This run uses the ASAP7 PDK with modified .lib files. The gates' delay, capacitance and power values were changed, so the results differ from those of the original ASAP7. The other PDK files (.lef, .gds, wire RC) are unchanged.

$ cat src/rtl/vote_pkg.sv
// Shared types and helpers for the ballot collection stage feeding voter_if.
package vote_pkg;

    localparam int NUM_VOTERS = 4;

    typedef enum logic [1:0] {
        IDLE    = 2'd0,
        COLLECT = 2'd1,
        SEALED  = 2'd2
    } state_t;

    typedef logic [NUM_VOTERS-1:0] ballot_t;

    localparam ballot_t ALL_VOTED = {NUM_VOTERS{1'b1}};

    // Strobes from voters that have not voted yet this round (first vote wins).
    function automatic ballot_t first_votes(input ballot_t mask, input ballot_t strobe);
        return strobe & ~mask;
    endfunction

endpackage

$ cat src/rtl/vote_timeout_timer.sv
// COLLECT-phase cycle counter; expired flags the last permitted COLLECT cycle.
module vote_timeout_timer #(
    parameter int TIMEOUT = 16,
    parameter int TMR_W   = $clog2(TIMEOUT + 1)
) (
    input  logic             clk,
    input  logic             rst_n,
    input  logic             clr,
    input  logic             en,
    output logic             expired,
    output logic [TMR_W-1:0] count
);

    logic [TMR_W-1:0] count_r;

    // Cycle counter: clear wins over enable.
    always_ff @(posedge clk or negedge rst_n) begin
        if (!rst_n) begin
            count_r <= {TMR_W{1'b0}};
        end else if (clr) begin
            count_r <= {TMR_W{1'b0}};
        end else if (en) begin
            count_r <= count_r + {{(TMR_W-1){1'b0}}, 1'b1};
        end else begin
            count_r <= count_r;
        end
    end

    assign count   = count_r;
    assign expired = (count_r == TMR_W'(TIMEOUT - 1));

endmodule

$ cat src/rtl/vote_collector.sv
// Ballot collector: one vote per voter per round, sealed on full turnout or timeout.
// Optional input synchronizer enabled by defining VOTE_COLLECTOR_SYNC_EN.
module vote_collector
    import vote_pkg::*;
#(
    parameter int TIMEOUT = 16,
    parameter int TMR_W   = $clog2(TIMEOUT + 1)
) (
    input  logic       clk,
    input  logic       rst_n,
    input  logic       round_start,
    input  logic [3:0] vote_valid,
    input  logic [3:0] vote_yes,
    output logic [3:0] ballot,
    output logic [3:0] voted_mask,
    output logic       ballot_valid,
    input  logic       ballot_ready,
    output logic       timed_out,
    output logic       busy
);

    state_t           state_r, state_next_s;
    ballot_t          ballot_r, mask_r;
    logic             valid_r, timed_out_r, busy_r;
    ballot_t          vv_s, vy_s, fresh_s, mask_next_s, ballot_next_s;
    logic             tmr_clr_s, tmr_en_s, tmr_expired_s, timeout_hit_s;
    logic             seal_s, seal_timeout_s;
    logic [TMR_W-1:0] tmr_count_s;

`ifdef VOTE_COLLECTOR_SYNC_EN
    ballot_t vv_meta_r, vv_sync_r, vy_meta_r, vy_sync_r;

    // Two-flop synchronizer on the voter strobes and values.
    always_ff @(posedge clk or negedge rst_n) begin
        if (!rst_n) begin
            vv_meta_r <= 4'b0000;
            vv_sync_r <= 4'b0000;
            vy_meta_r <= 4'b0000;
            vy_sync_r <= 4'b0000;
        end else begin
            vv_meta_r <= vote_valid;
            vv_sync_r <= vv_meta_r;
            vy_meta_r <= vote_yes;
            vy_sync_r <= vy_meta_r;
        end
    end

    assign vv_s = vv_sync_r;
    assign vy_s = vy_sync_r;
`else
    assign vv_s = vote_valid;
    assign vy_s = vote_yes;
`endif

    assign tmr_clr_s = (state_r == IDLE) && round_start;
    assign tmr_en_s  = (state_r == COLLECT);

    vote_timeout_timer #(
        .TIMEOUT (TIMEOUT),
        .TMR_W   (TMR_W)
    ) u_timer (
        .clk     (clk),
        .rst_n   (rst_n),
        .clr     (tmr_clr_s),
        .en      (tmr_en_s),
        .expired (tmr_expired_s),
        .count   (tmr_count_s)
    );

    // Vote merge and next-state decision; a corrupted count past the limit also forces a seal.
    always_comb begin
        fresh_s        = first_votes(mask_r, vv_s);
        mask_next_s    = mask_r | fresh_s;
        ballot_next_s  = ballot_r | (fresh_s & vy_s);
        timeout_hit_s  = tmr_expired_s || (tmr_count_s > TMR_W'(TIMEOUT - 1));
        seal_s         = 1'b0;
        seal_timeout_s = 1'b0;
        state_next_s   = state_r;
        case (state_r)
            IDLE: begin
                if (round_start) begin
                    state_next_s = COLLECT;
                end else begin
                    state_next_s = IDLE;
                end
            end
            COLLECT: begin
                if (mask_next_s == ALL_VOTED) begin
                    state_next_s = SEALED;
                    seal_s       = 1'b1;
                end else if (timeout_hit_s) begin
                    state_next_s   = SEALED;
                    seal_s         = 1'b1;
                    seal_timeout_s = 1'b1;
                end else begin
                    state_next_s = COLLECT;
                end
            end
            SEALED: begin
                if (ballot_ready) begin
                    state_next_s = IDLE;
                end else begin
                    state_next_s = SEALED;
                end
            end
            default: begin
                state_next_s = IDLE;
            end
        endcase
    end

    // State register.
    always_ff @(posedge clk or negedge rst_n) begin
        if (!rst_n) begin
            state_r <= IDLE;
        end else begin
            state_r <= state_next_s;
        end
    end

    // Registered outputs; the ballot holds the last result until the next round opens.
    always_ff @(posedge clk or negedge rst_n) begin
        if (!rst_n) begin
            ballot_r    <= 4'b0000;
            mask_r      <= 4'b0000;
            valid_r     <= 1'b0;
            timed_out_r <= 1'b0;
            busy_r      <= 1'b0;
        end else begin
            valid_r <= (state_next_s == SEALED);
            busy_r  <= (state_next_s != IDLE);
            case (state_r)
                IDLE: begin
                    if (round_start) begin
                        ballot_r    <= 4'b0000;
                        mask_r      <= 4'b0000;
                        timed_out_r <= 1'b0;
                    end
                end
                COLLECT: begin
                    ballot_r <= ballot_next_s;
                    mask_r   <= mask_next_s;
                    if (seal_s) begin
                        timed_out_r <= seal_timeout_s;
                    end
                end
                default: begin
                    ballot_r <= ballot_r;
                    mask_r   <= mask_r;
                end
            endcase
        end
    end

    assign ballot       = ballot_r;
    assign voted_mask   = mask_r;
    assign ballot_valid = valid_r;
    assign timed_out    = timed_out_r;
    assign busy         = busy_r;

endmodule

$ cat config.mk
export PLATFORM = asap7
export DESIGN_NAME = vote_collector
export DESIGN_NICKNAME = d
export VERILOG_FILES = /design/src/rtl/vote_pkg.sv /design/src/rtl/vote_timeout_timer.sv /design/src/rtl/vote_collector.sv
export SDC_FILE = /design/constraint.sdc
export NUM_CORES = 1
export LEC_CHECK = 0
export ABC_CLOCK_PERIOD_IN_PS = 220
export CORE_MARGIN = 1
export CORE_UTILIZATION = 35
export CORNER = TC
export CTS_CLUSTER_SIZE = 30
export DETAILED_ROUTE_END_ITERATION = 12
export DONT_BUFFER_PORTS = 1
export GPL_ROUTABILITY_DRIVEN = 1
export RECOVER_POWER = 25
export SKIP_LAST_GASP = 1
export SYNTH_ARGS = -nofsm -noshare
export SYNTH_HDL_FRONTEND = slang
export SYNTH_SLANG_ARGS = --single-unit
export TC_NLDM_LIB_FILES = /design/modified/asap7sc7p5t_AO_RVT_TT_nldm_211120.lib /design/modified/asap7sc7p5t_INVBUF_RVT_TT_nldm_220122.lib /design/modified/asap7sc7p5t_OA_RVT_TT_nldm_211120.lib /design/modified/asap7sc7p5t_SIMPLE_RVT_TT_nldm_211120.lib /design/modified/asap7sc7p5t_SEQ_RVT_TT_nldm_220123.lib
$ cat constraint.sdc
# times in ps, capacitances in fF
create_clock -name clk -period 220 [get_ports clk]
set_input_delay 11 -clock clk [delete_from_list [all_inputs] [get_ports clk]]
set_output_delay 11 -clock clk [all_outputs]
set_load 0.5 [all_outputs]
$ cat asap7_excerpts/config.mk
# Excerpt of asap7/config.mk
# A value set with ?= is a default, which the design's own settings replace.
export DONT_USE_CELLS          = *x1p*_ASAP7* *xp*_ASAP7*
export DONT_USE_CELLS          += SDF* ICG*
export PLACE_DENSITY ?= 0.60
export MIN_ROUTING_LAYER       ?= M2
export MIN_CLK_ROUTING_LAYER   ?= M4
export MAX_ROUTING_LAYER       ?= M7
$ cat asap7_excerpts/tech.lef
# Excerpt of asap7/lef/asap7_tech_1x_201209.lef
LAYER M2
  TYPE ROUTING ;
  DIRECTION HORIZONTAL ;
  WIDTH 0.018 ;
  PITCH 0.045 0.036 ;
END M2
LAYER M3
  TYPE ROUTING ;
  DIRECTION VERTICAL ;
  PITCH 0.036 ;
  WIDTH 0.018 ;
END M3
LAYER M4
  TYPE ROUTING ;
  DIRECTION HORIZONTAL ;
  PITCH 0.048 ;
  WIDTH 0.024 ;
END M4
LAYER M5
  TYPE ROUTING ;
  DIRECTION VERTICAL ;
  PITCH 0.048 ;
  WIDTH 0.024 ;
END M5
LAYER M6
  TYPE ROUTING ;
  DIRECTION HORIZONTAL ;
  PITCH 0.064 ;
  WIDTH 0.032 ;
END M6
LAYER M7
  TYPE ROUTING ;
  DIRECTION VERTICAL ;
  PITCH 0.064 ;
  WIDTH 0.032 ;
  TYPE ROUTING ;
  DIRECTION VERTICAL ;
END M7
# Excerpt of asap7/lef/asap7sc7p5t_28_R_1x_220121a.lef
SITE asap7sc7p5t
  CLASS CORE ;
  SIZE 0.054 BY 0.270 ;
END asap7sc7p5t
$ cat asap7_excerpts/setRC.tcl
# Excerpt of asap7/setRC.tcl
# kohm/um and fF/um, for estimates until the routed wires are extracted.
set_layer_rc -layer M2 -resistance 4.62311E-02 -capacitance 1.84542E-01
set_layer_rc -layer M3 -resistance 3.63251E-02 -capacitance 1.53955E-01
set_layer_rc -layer M4 -resistance 2.03083E-02 -capacitance 1.89434E-01
set_layer_rc -layer M5 -resistance 1.93005E-02 -capacitance 1.71593E-01
set_layer_rc -layer M6 -resistance 1.18619E-02 -capacitance 1.76146E-01
set_layer_rc -layer M7 -resistance 1.25311E-02 -capacitance 1.47030E-01
set_wire_rc -signal -resistance 3.23151E-02 -capacitance 1.73323E-01
set_wire_rc -clock -resistance 5.13971E-02 -capacitance 1.44549E-01
$ cat asap7_excerpts/modified/cells.lib
/* modified .lib (not the original values) */
/* An excerpt, not the whole library; the values are the modified ones that the flow read. Cells:
   for some kinds of gate, the type with the most instances after synthesis (run 1). Some cells of
   the worst setup path after synthesis (run 1) are included. Some of that path's arcs have their
   delay table, with only the index points near the path's slews and loads. Where several tables fit
   an arc's edges, the slowest sets its delay; tables that set no delay on this path are left out.
   The other tables are samples, cut to their first index points. Units and nominal conditions, the
   same in each file, are given once. Other cells, attributes and tables are omitted. */
/* /design/modified/asap7sc7p5t_AO_RVT_TT_nldm_211120.lib (modified) */
library (asap7sc7p5t_AO_RVT_TT_nldm_211120) {
  delay_model : table_lookup;
  capacitive_load_unit (1,ff);
  leakage_power_unit : "1pW";
  time_unit : "1ps";
  voltage_unit : "1V";
  nom_voltage : 0.7;
  lu_table_template (delay_template_7x7_x1) {
    variable_1 : input_net_transition;
    variable_2 : total_output_net_capacitance;
  }
  cell (AO221x1_ASAP7_75t_R) {
    area : 0.1458;
    pin (Y) {
      direction : output;
      function : "(A1 * A2) + (B1 * B2) + (C)";
      timing () {
        related_pin : "C";
        timing_sense : positive_unate;
        timing_type : combinational;
        when : "(A1 * !A2 * !B1 * !B2)";
        cell_rise (delay_template_7x7_x1) {
          index_1 ("10, 20");
          index_2 ("0.72, 1.44");
          values ( \
            "22.2747, 25.9736", \
            "26.1066, 29.7867" \
          );
        }
      }
    }
    pin (A1) {
      direction : input;
      capacitance : 0.386966;
      rise_capacitance : 0.381235;
      fall_capacitance : 0.386966;
    }
    pin (A2) {
      direction : input;
      capacitance : 0.358837;
      rise_capacitance : 0.357021;
      fall_capacitance : 0.358837;
    }
    pin (B1) {
      direction : input;
      capacitance : 0.424626;
      rise_capacitance : 0.424469;
      fall_capacitance : 0.424626;
    }
    pin (B2) {
      direction : input;
      capacitance : 0.397662;
      rise_capacitance : 0.397662;
      fall_capacitance : 0.393112;
    }
    pin (C) {
      direction : input;
      capacitance : 0.39496;
      rise_capacitance : 0.389707;
      fall_capacitance : 0.39496;
    }
  }
  cell (AO32x1_ASAP7_75t_R) {
    area : 0.11664;
    leakage_power () {
      value : 172.475;
    }
    pin (Y) {
      direction : output;
      function : "(A1 * A2 * A3) + (B1 * B2)";
    }
    pin (A1) {
      direction : input;
      capacitance : 0.411967;
      rise_capacitance : 0.408779;
      fall_capacitance : 0.411967;
    }
    pin (A2) {
      direction : input;
      capacitance : 0.341835;
      rise_capacitance : 0.341835;
      fall_capacitance : 0.338809;
    }
    pin (A3) {
      direction : input;
      capacitance : 0.381568;
      rise_capacitance : 0.381568;
      fall_capacitance : 0.378062;
    }
    pin (B1) {
      direction : input;
      capacitance : 0.363302;
      rise_capacitance : 0.363302;
      fall_capacitance : 0.36329;
    }
    pin (B2) {
      direction : input;
      capacitance : 0.328929;
      rise_capacitance : 0.328929;
      fall_capacitance : 0.324289;
    }
  }
}
/* /design/modified/asap7sc7p5t_INVBUF_RVT_TT_nldm_220122.lib (modified) */
library (asap7sc7p5t_INVBUF_RVT_TT_nldm_211120) {
  lu_table_template (delay_template_7x7_x1) {
    variable_1 : input_net_transition;
    variable_2 : total_output_net_capacitance;
  }
  power_lut_template (power_template_7x7_x1) {
    variable_1 : input_transition_time;
    variable_2 : total_output_net_capacitance;
  }
  cell (BUFx2_ASAP7_75t_R) {
    area : 0.0729;
    leakage_power () {
      value : 107.777;
    }
    pin (Y) {
      direction : output;
      function : "A";
    }
    pin (A) {
      direction : input;
      capacitance : 0.406052;
      rise_capacitance : 0.406052;
      fall_capacitance : 0.406015;
    }
  }
  cell (BUFx3_ASAP7_75t_R) {
    area : 0.08748;
    pin (Y) {
      direction : output;
      function : "A";
      timing () {
        related_pin : "A";
        timing_sense : positive_unate;
        timing_type : combinational;
        cell_rise (delay_template_7x7_x1) {
          index_1 ("10, 20");
          index_2 ("1.44, 2.88");
          values ( \
            "18.3056, 20.8683", \
            "21.8273, 24.3645" \
          );
        }
      }
    }
    pin (A) {
      direction : input;
      capacitance : 0.478488;
      rise_capacitance : 0.478488;
      fall_capacitance : 0.47847;
    }
  }
  cell (INVx1_ASAP7_75t_R) {
    area : 0.04374;
    leakage_power () {
      value : 60.879;
    }
    pin (Y) {
      direction : output;
      function : "!A";
      internal_power () {
        related_pin : "A";
        rise_power (power_template_7x7_x1) {
          index_1 ("5, 10, 20");
          index_2 ("0.72, 1.44");
          values ( \
            "0.150754, 0.154699", \
            "0.144134, 0.147855", \
            "0.141813, 0.144165" \
          );
        }
      }
    }
    pin (A) {
      direction : input;
      capacitance : 0.489743;
      rise_capacitance : 0.489743;
      fall_capacitance : 0.489521;
    }
  }
  cell (INVx4_ASAP7_75t_R) {
    area : 0.08748;
    pin (Y) {
      direction : output;
      function : "!A";
      timing () {
        related_pin : "A";
        timing_sense : negative_unate;
        timing_type : combinational;
        cell_rise (delay_template_7x7_x1) {
          index_1 ("10, 20, 40");
          index_2 ("5.76, 11.52");
          values ( \
            "10.5114, 15.8552", \
            "13.9031, 19.4951", \
            "18.792, 26.0666" \
          );
        }
      }
    }
    pin (A) {
      direction : input;
      capacitance : 1.8458;
      rise_capacitance : 1.84552;
      fall_capacitance : 1.8458;
    }
  }
}
/* /design/modified/asap7sc7p5t_OA_RVT_TT_nldm_211120.lib (modified) */
library (asap7sc7p5t_OA_RVT_TT_nldm_211120) {
  lu_table_template (delay_template_7x7_x1) {
    variable_1 : input_net_transition;
    variable_2 : total_output_net_capacitance;
  }
  cell (OAI21x1_ASAP7_75t_R) {
    area : 0.11664;
    leakage_power () {
      value : 141.486;
    }
    pin (Y) {
      direction : output;
      function : "(!A1 * !A2) + (!B)";
      timing () {
        related_pin : "A1";
        timing_sense : negative_unate;
        timing_type : combinational;
        cell_rise (delay_template_7x7_x1) {
          index_1 ("5, 10");
          index_2 ("0.72, 1.44");
          values ( \
            "10.3316, 13.1814", \
            "11.8486, 14.727" \
          );
        }
      }
    }
    pin (A1) {
      direction : input;
      capacitance : 0.923292;
      rise_capacitance : 0.923292;
      fall_capacitance : 0.910552;
    }
    pin (A2) {
      direction : input;
      capacitance : 0.790573;
      rise_capacitance : 0.790573;
      fall_capacitance : 0.79051;
    }
    pin (B) {
      direction : input;
      capacitance : 1.03807;
      rise_capacitance : 1.0363;
      fall_capacitance : 1.03807;
    }
  }
}
/* /design/modified/asap7sc7p5t_SIMPLE_RVT_TT_nldm_211120.lib (modified) */
library (asap7sc7p5t_SIMPLE_RVT_TT_nldm_211120) {
  lu_table_template (delay_template_7x7_x1) {
    variable_1 : input_net_transition;
    variable_2 : total_output_net_capacitance;
  }
  power_lut_template (power_template_7x7_x1) {
    variable_1 : input_transition_time;
    variable_2 : total_output_net_capacitance;
  }
  cell (AND3x1_ASAP7_75t_R) {
    area : 0.08748;
    leakage_power () {
      value : 80.608;
    }
    pin (Y) {
      direction : output;
      function : "(A * B * C)";
      timing () {
        related_pin : "C";
        timing_sense : positive_unate;
        timing_type : combinational;
        cell_rise (delay_template_7x7_x1) {
          index_1 ("10, 20");
          index_2 ("0.72, 1.44, 2.88");
          values ( \
            "29.627, 34.1926, 42.0751", \
            "31.7637, 36.3173, 44.1808" \
          );
        }
      }
      internal_power () {
        related_pin : "C";
        rise_power (power_template_7x7_x1) {
          index_1 ("5, 10");
          index_2 ("0.72, 1.44");
          values ( \
            "0.124995, 0.130447", \
            "0.120884, 0.126087" \
          );
        }
      }
    }
    pin (A) {
      direction : input;
      capacitance : 0.572062;
      rise_capacitance : 0.571429;
      fall_capacitance : 0.572062;
    }
    pin (B) {
      direction : input;
      capacitance : 0.536425;
      rise_capacitance : 0.536425;
      fall_capacitance : 0.524868;
    }
    pin (C) {
      direction : input;
      capacitance : 0.535721;
      rise_capacitance : 0.535721;
      fall_capacitance : 0.523099;
    }
  }
  cell (NAND2x1_ASAP7_75t_R) {
    area : 0.08748;
    leakage_power () {
      value : 135.029;
    }
    pin (Y) {
      direction : output;
      function : "(!A) + (!B)";
      timing () {
        related_pin : "A";
        timing_sense : negative_unate;
        timing_type : combinational;
        cell_rise (delay_template_7x7_x1) {
          index_1 ("5, 10");
          index_2 ("0.72, 1.44");
          values ( \
            "10.3771, 13.3413", \
            "12.0925, 15.154" \
          );
        }
      }
    }
    pin (A) {
      direction : input;
      capacitance : 1.0793;
      rise_capacitance : 1.0793;
      fall_capacitance : 1.03983;
    }
    pin (B) {
      direction : input;
      capacitance : 1.07946;
      rise_capacitance : 1.07784;
      fall_capacitance : 1.07946;
    }
  }
  cell (OR2x2_ASAP7_75t_R) {
    area : 0.08748;
    leakage_power () {
      value : 232.788;
    }
    pin (Y) {
      direction : output;
      function : "(A) + (B)";
      timing () {
        related_pin : "A";
        timing_sense : positive_unate;
        timing_type : combinational;
        cell_rise (delay_template_7x7_x1) {
          index_1 ("5, 10, 20");
          index_2 ("1.44, 2.88");
          values ( \
            "15.3259, 18.1204", \
            "16.7872, 19.595", \
            "19.5765, 22.348" \
          );
        }
      }
    }
    pin (A) {
      direction : input;
      capacitance : 0.425642;
      rise_capacitance : 0.416185;
      fall_capacitance : 0.425642;
    }
    pin (B) {
      direction : input;
      capacitance : 0.437442;
      rise_capacitance : 0.437442;
      fall_capacitance : 0.43643;
    }
  }
  cell (TIEHIx1_ASAP7_75t_R) {
    area : 0.04374;
    leakage_power () {
      value : 0.701466;
    }
    pin (H) {
      direction : output;
      function : "1";
    }
  }
}
/* /design/modified/asap7sc7p5t_SEQ_RVT_TT_nldm_220123.lib (modified) */
library (asap7sc7p5t_SEQ_RVT_TT_nldm_220123) {
  lu_table_template (delay_template_7x7) {
    variable_1 : input_net_transition;
    variable_2 : total_output_net_capacitance;
  }
  power_lut_template (passive_power_template_7x1) {
    variable_1 : input_transition_time;
  }
  cell (DFFASRHQNx1_ASAP7_75t_R) {
    area : 0.37908;
    leakage_power () {
      value : 372.236;
    }
    pin (QN) {
      direction : output;
      function : "IQN";
      timing () {
        related_pin : "CLK";
        timing_sense : non_unate;
        timing_type : rising_edge;
        cell_fall (delay_template_7x7) {
          index_1 ("5, 10, 20");
          index_2 ("1.44, 2.88, 5.76");
          values ( \
            "44.1811, 51.0842, 61.2904", \
            "45.492, 52.3985, 62.6046", \
            "48.0448, 54.9527, 65.1607" \
          );
        }
      }
    }
    pin (CLK) {
      direction : input;
      capacitance : 0.379577;
      rise_capacitance : 0.379577;
      fall_capacitance : 0.378099;
      internal_power () {
        when : "(!D * !RESETN * !SETN * !QN)";
        rise_power (passive_power_template_7x1) {
          index_1 ("5, 10, 20");
          values ( \
            "0.472615, 0.467471, 0.458834" \
          );
        }
      }
    }
    pin (D) {
      direction : input;
      capacitance : 0.460577;
      rise_capacitance : 0.460577;
      fall_capacitance : 0.458179;
    }
    pin (RESETN) {
      direction : input;
      capacitance : 0.606628;
      rise_capacitance : 0.606628;
      fall_capacitance : 0.604606;
    }
    pin (SETN) {
      direction : input;
      capacitance : 0.885149;
      rise_capacitance : 0.883337;
      fall_capacitance : 0.885149;
    }
    ff (IQN,IQNN) {
      clear : "!SETN";
      clocked_on : "CLK";
      next_state : "!D";
      preset : "!RESETN";
    }
  }
}
(results with the modified .lib)
Use of the excerpt's cells after synthesis (run 1)
{"cell_type": "DFFASRHQNx1", "count": 17, "area_um2": 6.444}
{"cell_type": "INVx1", "count": 16, "area_um2": 0.700}
{"cell_type": "AND3x1", "count": 8, "area_um2": 0.700}
{"cell_type": "BUFx2", "count": 7, "area_um2": 0.510}
{"cell_type": "AO32x1", "count": 6, "area_um2": 0.700}
{"cell_type": "OAI21x1", "count": 4, "area_um2": 0.467}
{"cell_type": "BUFx3", "count": 3, "area_um2": 0.262}
{"cell_type": "NAND2x1", "count": 3, "area_um2": 0.262}
{"cell_type": "OR2x2", "count": 2, "area_um2": 0.175}
{"cell_type": "AO221x1", "count": 1, "area_um2": 0.146}
{"cell_type": "INVx4", "count": 1, "area_um2": 0.087}
{"cell_type": "TIEHIx1", "count": 1, "area_um2": 0.044}
{"cell_type": "types not in the excerpt (9)", "count": 18, "area_um2": 2.056}
{"cell_type": "total", "count": 87, "area_um2": 12.553}

Worst setup path after synthesis (run 1), arc by arc
OpenSTA, ideal clock, no wires.
{"block": "synth_path_start", "path_kind": "flip-flop to flip-flop", "launch_clk_at_ps": 0.0}
{"cell_type": "DFFASRHQNx1", "pins": "CLK -> QN", "edge_in_out": "rise -> fall", "in_slew_ps": 0.0, "fanout": 3, "load_cap_fF": 3.21, "arc_delay_ps": 50.9}
{"cell_type": "INVx4", "pins": "A -> Y", "edge_in_out": "fall -> rise", "in_slew_ps": 30.6, "fanout": 10, "load_cap_fF": 6.63, "arc_delay_ps": 17.5}
{"cell_type": "AND2x4", "pins": "B -> Y", "edge_in_out": "rise -> rise", "in_slew_ps": 20.5, "fanout": 3, "load_cap_fF": 1.41, "arc_delay_ps": 26.5}
{"cell_type": "AND3x1", "pins": "C -> Y", "edge_in_out": "rise -> rise", "in_slew_ps": 10.7, "fanout": 1, "load_cap_fF": 0.39, "arc_delay_ps": 27.7}
{"cell_type": "AO221x1", "pins": "C -> Y", "edge_in_out": "rise -> rise", "in_slew_ps": 12.3, "fanout": 1, "load_cap_fF": 0.48, "arc_delay_ps": 21.9}
{"cell_type": "BUFx3", "pins": "A -> Y", "edge_in_out": "rise -> rise", "in_slew_ps": 13.4, "fanout": 1, "load_cap_fF": 0.46, "arc_delay_ps": 17.8}
{"block": "synth_capture", "t_arrival_ps": 162.2, "t_required_ps": 206.0, "setup_slack_ps": 43.7}

(results with the modified .lib)
==> results of run 1 <==
==> power by group through the flow <==
stage / sequential [W] / clock (W) / combinational (W)
3_3_place_gp: 0.000245 / 0 / 0.000171
2_1_floorplan: 0.000244 / 0 / 0.000172
4_1_cts: 0.000240 / 0.0000448 / 0.000195
3_5_place_dp: 0.000245 / 0 / 0.000175
5_1_grt: 0.000242 / 0.0000466 / 0.000205
6_report: 0.000240 / 0.0000433 / 0.000195
==> what timing repair did <==
item | 4_1_cts | 5_1_grt
hold buffers | 19 | 0
endpoints found under the hold margin | 31 | 0
endpoints found under the setup margin | 0 | 0
==> state kept, by name, summed over array words and instances (netlist names) <==
register       cells
ballot             4
busy               1
state_r            2
timed_out          1
u_timer.count      5
voted_mask         4
==> synthesized netlist by cell type <==
cell	n	area, um^2
DFFASRHQNx1	17	6.444
INVx1	16	0.6998
AND3x1	8	0.6998
BUFx2	7	0.5103
AO32x1	6	0.6998
OA21x2	4	0.4082
OAI21x1	4	0.4666
AO21x1	3	0.2624
BUFx3	3	0.2624
NAND2x1	3	0.2624
OA211x2	3	0.3499
OAI22x1	2	0.2916
OR2x2	2	0.1750
OR3x1	2	0.1750
AND2x2	1	0.08748
AND2x4	1	0.1458
AO221x1	1	0.1458
INVx4	1	0.08748
NAND3x1	1	0.1604
OR2x6	1	0.1750
TIEHIx1	1	0.04374
==> worst max path at each step <==
stage                     slack, ps                          from  cells past startpoint                      endpoint
after CTS                        33  u_timer.count[1]$_DFFE_PN0P_                      5          state_r[1]$_DFF_PN0_
after floorplan                  44          state_r[0]$_DFF_PN0_                      5  u_timer.count[4]$_DFFE_PN0P_
after detailed placement         47          state_r[1]$_DFF_PN0_                      4  u_timer.count[4]$_DFFE_PN0P_
final                            32  u_timer.count[1]$_DFFE_PN0P_                      5          state_r[1]$_DFF_PN0_
after global routing             26          state_r[1]$_DFF_PN0_                      4         ballot[1]$_DFFE_PN0P_
after global placement           51          state_r[1]$_DFF_PN0_                      4  u_timer.count[4]$_DFFE_PN0P_
==> final cells by class <==
cell class / count / area (um^2) / area share (%)
sequential: 17 / 6.444 / 41.66
multi-input combinational: 42 / 4.505 / 29.12
timing repair buffer: 20 / 1.473 / 9.519
tap: 42 / 1.225 / 7.917
inverter: 17 / 0.7873 / 5.090
tie: 17 / 0.7436 / 4.807
clock buffer: 4 / 0.2916 / 1.885
==> cells by family (layout without fill, tap and decap cells) <==
| logic type | Yosys count | in the layout | synth area share (%) |
|---|---|---|---|
| AOI/OAI and AO/OA | 23 | 23 | 20.91 |
| buffers and inverters | 27 | 41 | 12.43 |
| DFF | 17 | 17 | 51.34 |
| other | 1 | 17 | 0.3484 |
| and+or+nand+nor | 19 | 19 | 14.98 |
==> worst min-delay path, delay by kind of cell <==
family	cells	cell delay (ps)
AO/OA/AOI/OAI	1	23
buffers and inverters	1	18
AND/OR/NAND/NOR	1	9
==> per-stage QoR <==
stage / setup slack (ps) / hold WS, ps
floorplan: 43.73 / -5.084
global placement: 50.73 / -4.742
detailed placement: 47.39 / -4.705
CTS: 32.73 / 1.538
global route: 26.27 / 1.566
finish: 32.06 / 2.662
==> routing by layer <==
metal | share of wire, % | global-route usage, % | wire length, um | vias to the layer above
M4 | 7.6 | 1.838 | 18 | 14
M6 | 0 | 0 | 0 | 0
M7 | 0 | 0 | 0 | -
M3 | 50 | 9.893 | 119 | 52
M1 | - | - | - | 328
M5 | 4.6 | 2.125 | 11 | 0
M2 | 38 | 9.711 | 89 | 511
==> results.py, run 1 <==
metrics = {
    "run_status": {
        "status": "completed",
    },
    "drt": {
        "drt-pass1-iter-count": 3,
        "drtAntennaViolNets": 0,
        "wire_per_inst_um": 1.491,
        "drc": 0,
        "num_vias": 905,
        "drt-initial-drc-count": 15,
        "routed_wirelength_um": 237,
        "viasPerCell": 5.692,
    },
    "placement": {
        "placed_area_um2": 13.79,
        "port-buffer-count": 0,
        "place_congestion": 0.4819,
        "place_hpwl_um": 174.6,
        "dp_cells": 136,
    },
    "power": {
        "clock_power_share_pct": 9.1,
        "powerDensity_mw_per_mm2": 30890,
        "p_sw_w": 0.0001265,
        "p_comb_share_pct": 40.7,
        "total_power_w": 0.0004778,
        "switching_share_pct": 26.47,
        "ir_worst_vdd_mv": 4.854,
        "p_int_w": 0.0003513,
        "p_leak_nw": 10.71,
        "p_seq_share_pct": 50.2,
    },
    "critical_path": {
        "cpLargestDelayFamily": "simple AND/OR/NAND/NOR gates",
        "cp_cell_sequence": "OR3x1 > OR2x6 > OA211x2 > OAI21x1 > BUFx2",
        "r2r_start": "u_timer.count[1]$_DFFE_PN0P_",
        "critical_path_buf_inv_count": 1,
        "reg2reg_slack_ps": 32,
        "reg2reg_to": "state_r[1]$_DFF_PN0_",
        "crit_fanout": 6,
        "crit_arrival_ps": 220,
        "crit_slowest_cell": "DFFASRHQNx1",
        "crit_path_max_incr_delay_ps": 50,
        "reg2reg_depth": 5,
        "worstPathRequired_ps": 252,
        "worst_setup_path_start_kind": "register",
        "path_class": "reg2reg",
        "end_kind": "register",
    },
    "cts": {
        "cts_tree": "built",
        "cts_buffers": 3,
        "cts_sinks": 17,
        "path_clk_slew_ps": 28,
        "clock_latency_ps": 45,
        "h-tree-depth": 1,
        "postCtsSetupRepairBufs": 0,
        "cts_root_buffer": "BUFx2",
        "clockBufferDepth": 2,
        "cts_resized": 0,
    },
    "die": {
        "die_height_um": 7.988,
        "std_cell_rows": 21,
        "die_area_um2": 63.81,
        "coreArea_um2": 33.68,
        "dieWidth_um": 7.988,
        "start_util_pct": 37.27,
        "io_pins": 23,
    },
    "layout": {
        "utilization_pct": 45.93,
        "layout_commonest_cell": "BUFx2",
        "design_area_um2": 15.47,
        "area_growth_pct": 23.23,
        "diodes": 0,
        "fillers": 182,
        "fin_nets": 130,
        "fin_cells": 159,
        "drive_above_1_share_pct": 31.62,
        "final_cell_mix": "BUFx2 (23), DFFASRHQNx1 (17), TIEHIx1 (17)",
    },
    "timing": {
        "rsz0062_at_grt": "no",
        "period_minus_slack_ps": 187.9,
        "slew_violations": 0,
        "tightest_slew_ps": 68.86,
        "maxSlewHeadroom_pct": 78.48,
        "max_freq_mhz": 5321,
        "finalCritPeriodShare_pct": 85.43,
        "finClkSkew_ps": 3.848,
        "finalSetupViolations": 0,
        "hold_viol_final": 0,
        "fin_setup_tns_ps": 0,
    },
    "yosys": {
        "synth_cells": 87,
        "syn_avg_cell_area_um2": 0.1443,
        "synth_warnings": 1,
        "syn_area_um2": 12.55,
        "synth-seq-cells": 17,
        "yosysSeqAreaShare_pct": 51.34,
        "ys_types": 21,
    },
    "min_path": {
        "worstHoldPathType": "in2reg",
        "hold_end": "busy$_DFF_PN0_",
        "hold_start": "round_start",
        "hold_path_depth": 3,
    },
    "flow_run": {
        "drv_cap": 0,
    },
    "global_route": {
        "grt_pass1_wl_um": 398,
        "overflow": 0,
        "grt_pass1_vias": 906,
        "grt_max_degree": 18,
        "grt_usage_pct": 4.810,
    },
}
Power figures use the tool's default switching activity.
==> run 2, diff against run 1 <==
CORE_UTILIZATION = 49   (was 35)
PLACE_DENSITY = 0.66   (was unset)
(results with the modified .lib)
==> run 2 against run 1 <==
- critical path depth is the same
- worst hold slack lost 0.64 ps
- routed wire length shrank 13%
- register-to-register slack gained 2 ps
- global-route usage grew 0.76 points
- final area shrank 1.1%
- first-iteration DRC count grew 67%
- die area shrank 22%
- critical path type unchanged
==> results.py, run 2 (synthesis gave the netlist of run 1 again) <==
metrics = {
    "drt": {
        "viasPerCell": 5.693,
        "drtAntennaViolNets": 0,
        "routed_wirelength_um": 206,
        "drt-pass1-iter-count": 2,
        "wire_per_inst_um": 1.346,
        "drc": 0,
        "num_vias": 871,
        "drt-initial-drc-count": 25,
    },
    "die": {
        "coreArea_um2": 24.41,
        "std_cell_rows": 18,
        "start_util_pct": 51.43,
        "die_height_um": 7.061,
        "dieWidth_um": 7.061,
        "die_area_um2": 49.86,
        "io_pins": 23,
    },
    "layout": {
        "fin_cells": 153,
        "fin_nets": 130,
        "final_cell_mix": "BUFx2 (23), DFFASRHQNx1 (17), TIEHIx1 (17)",
        "largest_reg_flops": 5,
        "area_growth_pct": 21.84,
        "drive_above_1_share_pct": 31.62,
        "diodes": 0,
        "layout_commonest_cell": "BUFx2",
    },
    "critical_path": {
        "r2r_start": "u_timer.count[1]$_DFFE_PN0P_",
        "path_class": "reg2reg",
        "reg2reg_depth": 5,
        "reg2reg_slack_ps": 34,
        "worst_setup_path_start_kind": "register",
        "crit_arrival_ps": 221,
        "reg2reg_to": "state_r[1]$_DFF_PN0_",
        "worstPathRequired_ps": 255,
        "crit_fanout": 6,
        "end_kind": "register",
    },
    "placement": {
        "place_congestion": 0.5171,
        "pre_cts_slack_ps": 49.37,
        "port-buffer-count": 0,
        "place_hpwl_um": 156.4,
        "dp_cells": 130,
    },
    "power": {
        "ir_worst_vdd_mv": 9.816,
        "p_leak_nw": 10.71,
        "powerDensity_mw_per_mm2": 31100,
    },
    "cts": {
        "cts_sinks": 17,
        "cts_tree": "built",
        "clock_latency_ps": 44,
        "cts_root_buffer": "BUFx2",
        "postCtsSetupRepairBufs": 0,
        "clockBufferDepth": 2,
        "path_clk_slew_ps": 28,
        "cts_buffers": 3,
        "cts_resized": 0,
        "h-tree-depth": 1,
    },
    "timing": {
        "finalSetupViolations": 0,
        "period_minus_slack_ps": 185.9,
        "hold_viol_final": 0,
        "rsz0062_at_grt": "no",
        "maxSlewHeadroom_pct": 79.72,
        "finClkSkew_ps": 3.475,
        "setup_slack_ps": 34.12,
        "finalCritPeriodShare_pct": 84.49,
        "tightest_slew_ps": 64.90,
        "max_freq_mhz": 5380,
        "slew_violations": 0,
        "fin_setup_tns_ps": 0,
    },
    "global_route": {
        "grt_pass1_wl_um": 356,
        "grt_max_degree": 18,
        "grt_usage_pct": 5.574,
        "overflow": 0,
        "grt_pass1_vias": 858,
    },
    "min_path": {
        "hold_path_depth": 3,
        "worstHoldPathType": "in2reg",
        "hold_end": "state_r[0]$_DFF_PN0_",
        "hold_start": "vote_valid[2]",
    },
    "run_status": {
        "status": "completed",
    },
    "flow_run": {
        "drv_cap": 0,
    },
}
## run 2: cell type report
| type | count | area [um^2] |
|---|---|---|
| Tap cell | 36 | 1.050 |
| Sequential cell | 17 | 6.444 |
| Multi-Input combinational cell | 42 | 4.505 |
| Clock buffer | 4 | 0.2916 |
| Tie cell | 17 | 0.7436 |
| Inverter | 17 | 0.7873 |
| Fill cell | 130 | 9.113 |
| Timing Repair Buffer | 20 | 1.473 |
## run 2: worst max-delay path by stage
stage | start | to | slack (ps) | depth (start not counted)
3_5_place_dp | state_r[1]$_DFF_PN0_ | u_timer.count[4]$_DFFE_PN0P_ | 49 | 4
2_1_floorplan | state_r[0]$_DFF_PN0_ | u_timer.count[4]$_DFFE_PN0P_ | 44 | 5
6_report | u_timer.count[1]$_DFFE_PN0P_ | state_r[1]$_DFF_PN0_ | 34 | 5
3_3_place_gp | state_r[0]$_DFF_PN0_ | u_timer.count[4]$_DFFE_PN0P_ | 50 | 4
4_1_cts | u_timer.count[1]$_DFFE_PN0P_ | state_r[1]$_DFF_PN0_ | 34 | 5
5_1_grt | state_r[1]$_DFF_PN0_ | ballot[2]$_DFFE_PN0P_ | 27 | 4
## run 2: where the power goes
group	switching, W	internal [W]
registers	0.0000163	0.000224
logic	0.0000849	0.000107
clock network	0.0000233	0.0000203
## run 2: critical path, stage by stage (launching register included)
cell	delay (ps)
DFFASRHQNx1	51
OR3x1	32
OR2x6	25
OA211x2	36
OAI21x1	12
BUFx2	20
## run 2: repair_timing
item | in CTS | in global routing
hold buffers | 19 | 0
endpoints found under the hold margin | 31 | 0
endpoints found under the setup margin | 0 | 0
## run 2: layer usage
| layer | up-vias | routed length [um] | global-route usage (%) |
|---|---|---|---|
| M6 | 0 | 0 | 0 |
| M2 | 462 | 69 | 11.07 |
| M7 | - | 0 | 0 |
| M3 | 60 | 98 | 10.91 |
| M5 | 0 | 18 | 3.584 |
| M1 | 328 | - | - |
| M4 | 21 | 20 | 2.003 |
## run 2: per-stage QoR
stage / hold slack (ps) / instance area (um^2) / total power, W / util, %
after floorplan: -5.084 / 13.25 / 0.0004162 / -
after global placement: -4.786 / 13.62 / 0.0004164 / 55.79
after detailed placement: -4.788 / 13.62 / 0.0004173 / 55.79
after CTS: 0.6299 / 15.29 / 0.0004770 / 62.66
after global routing: 0.1901 / 15.29 / 0.0004914 / 62.66
final: 2.022 / 15.29 / 0.0004757 / 62.66
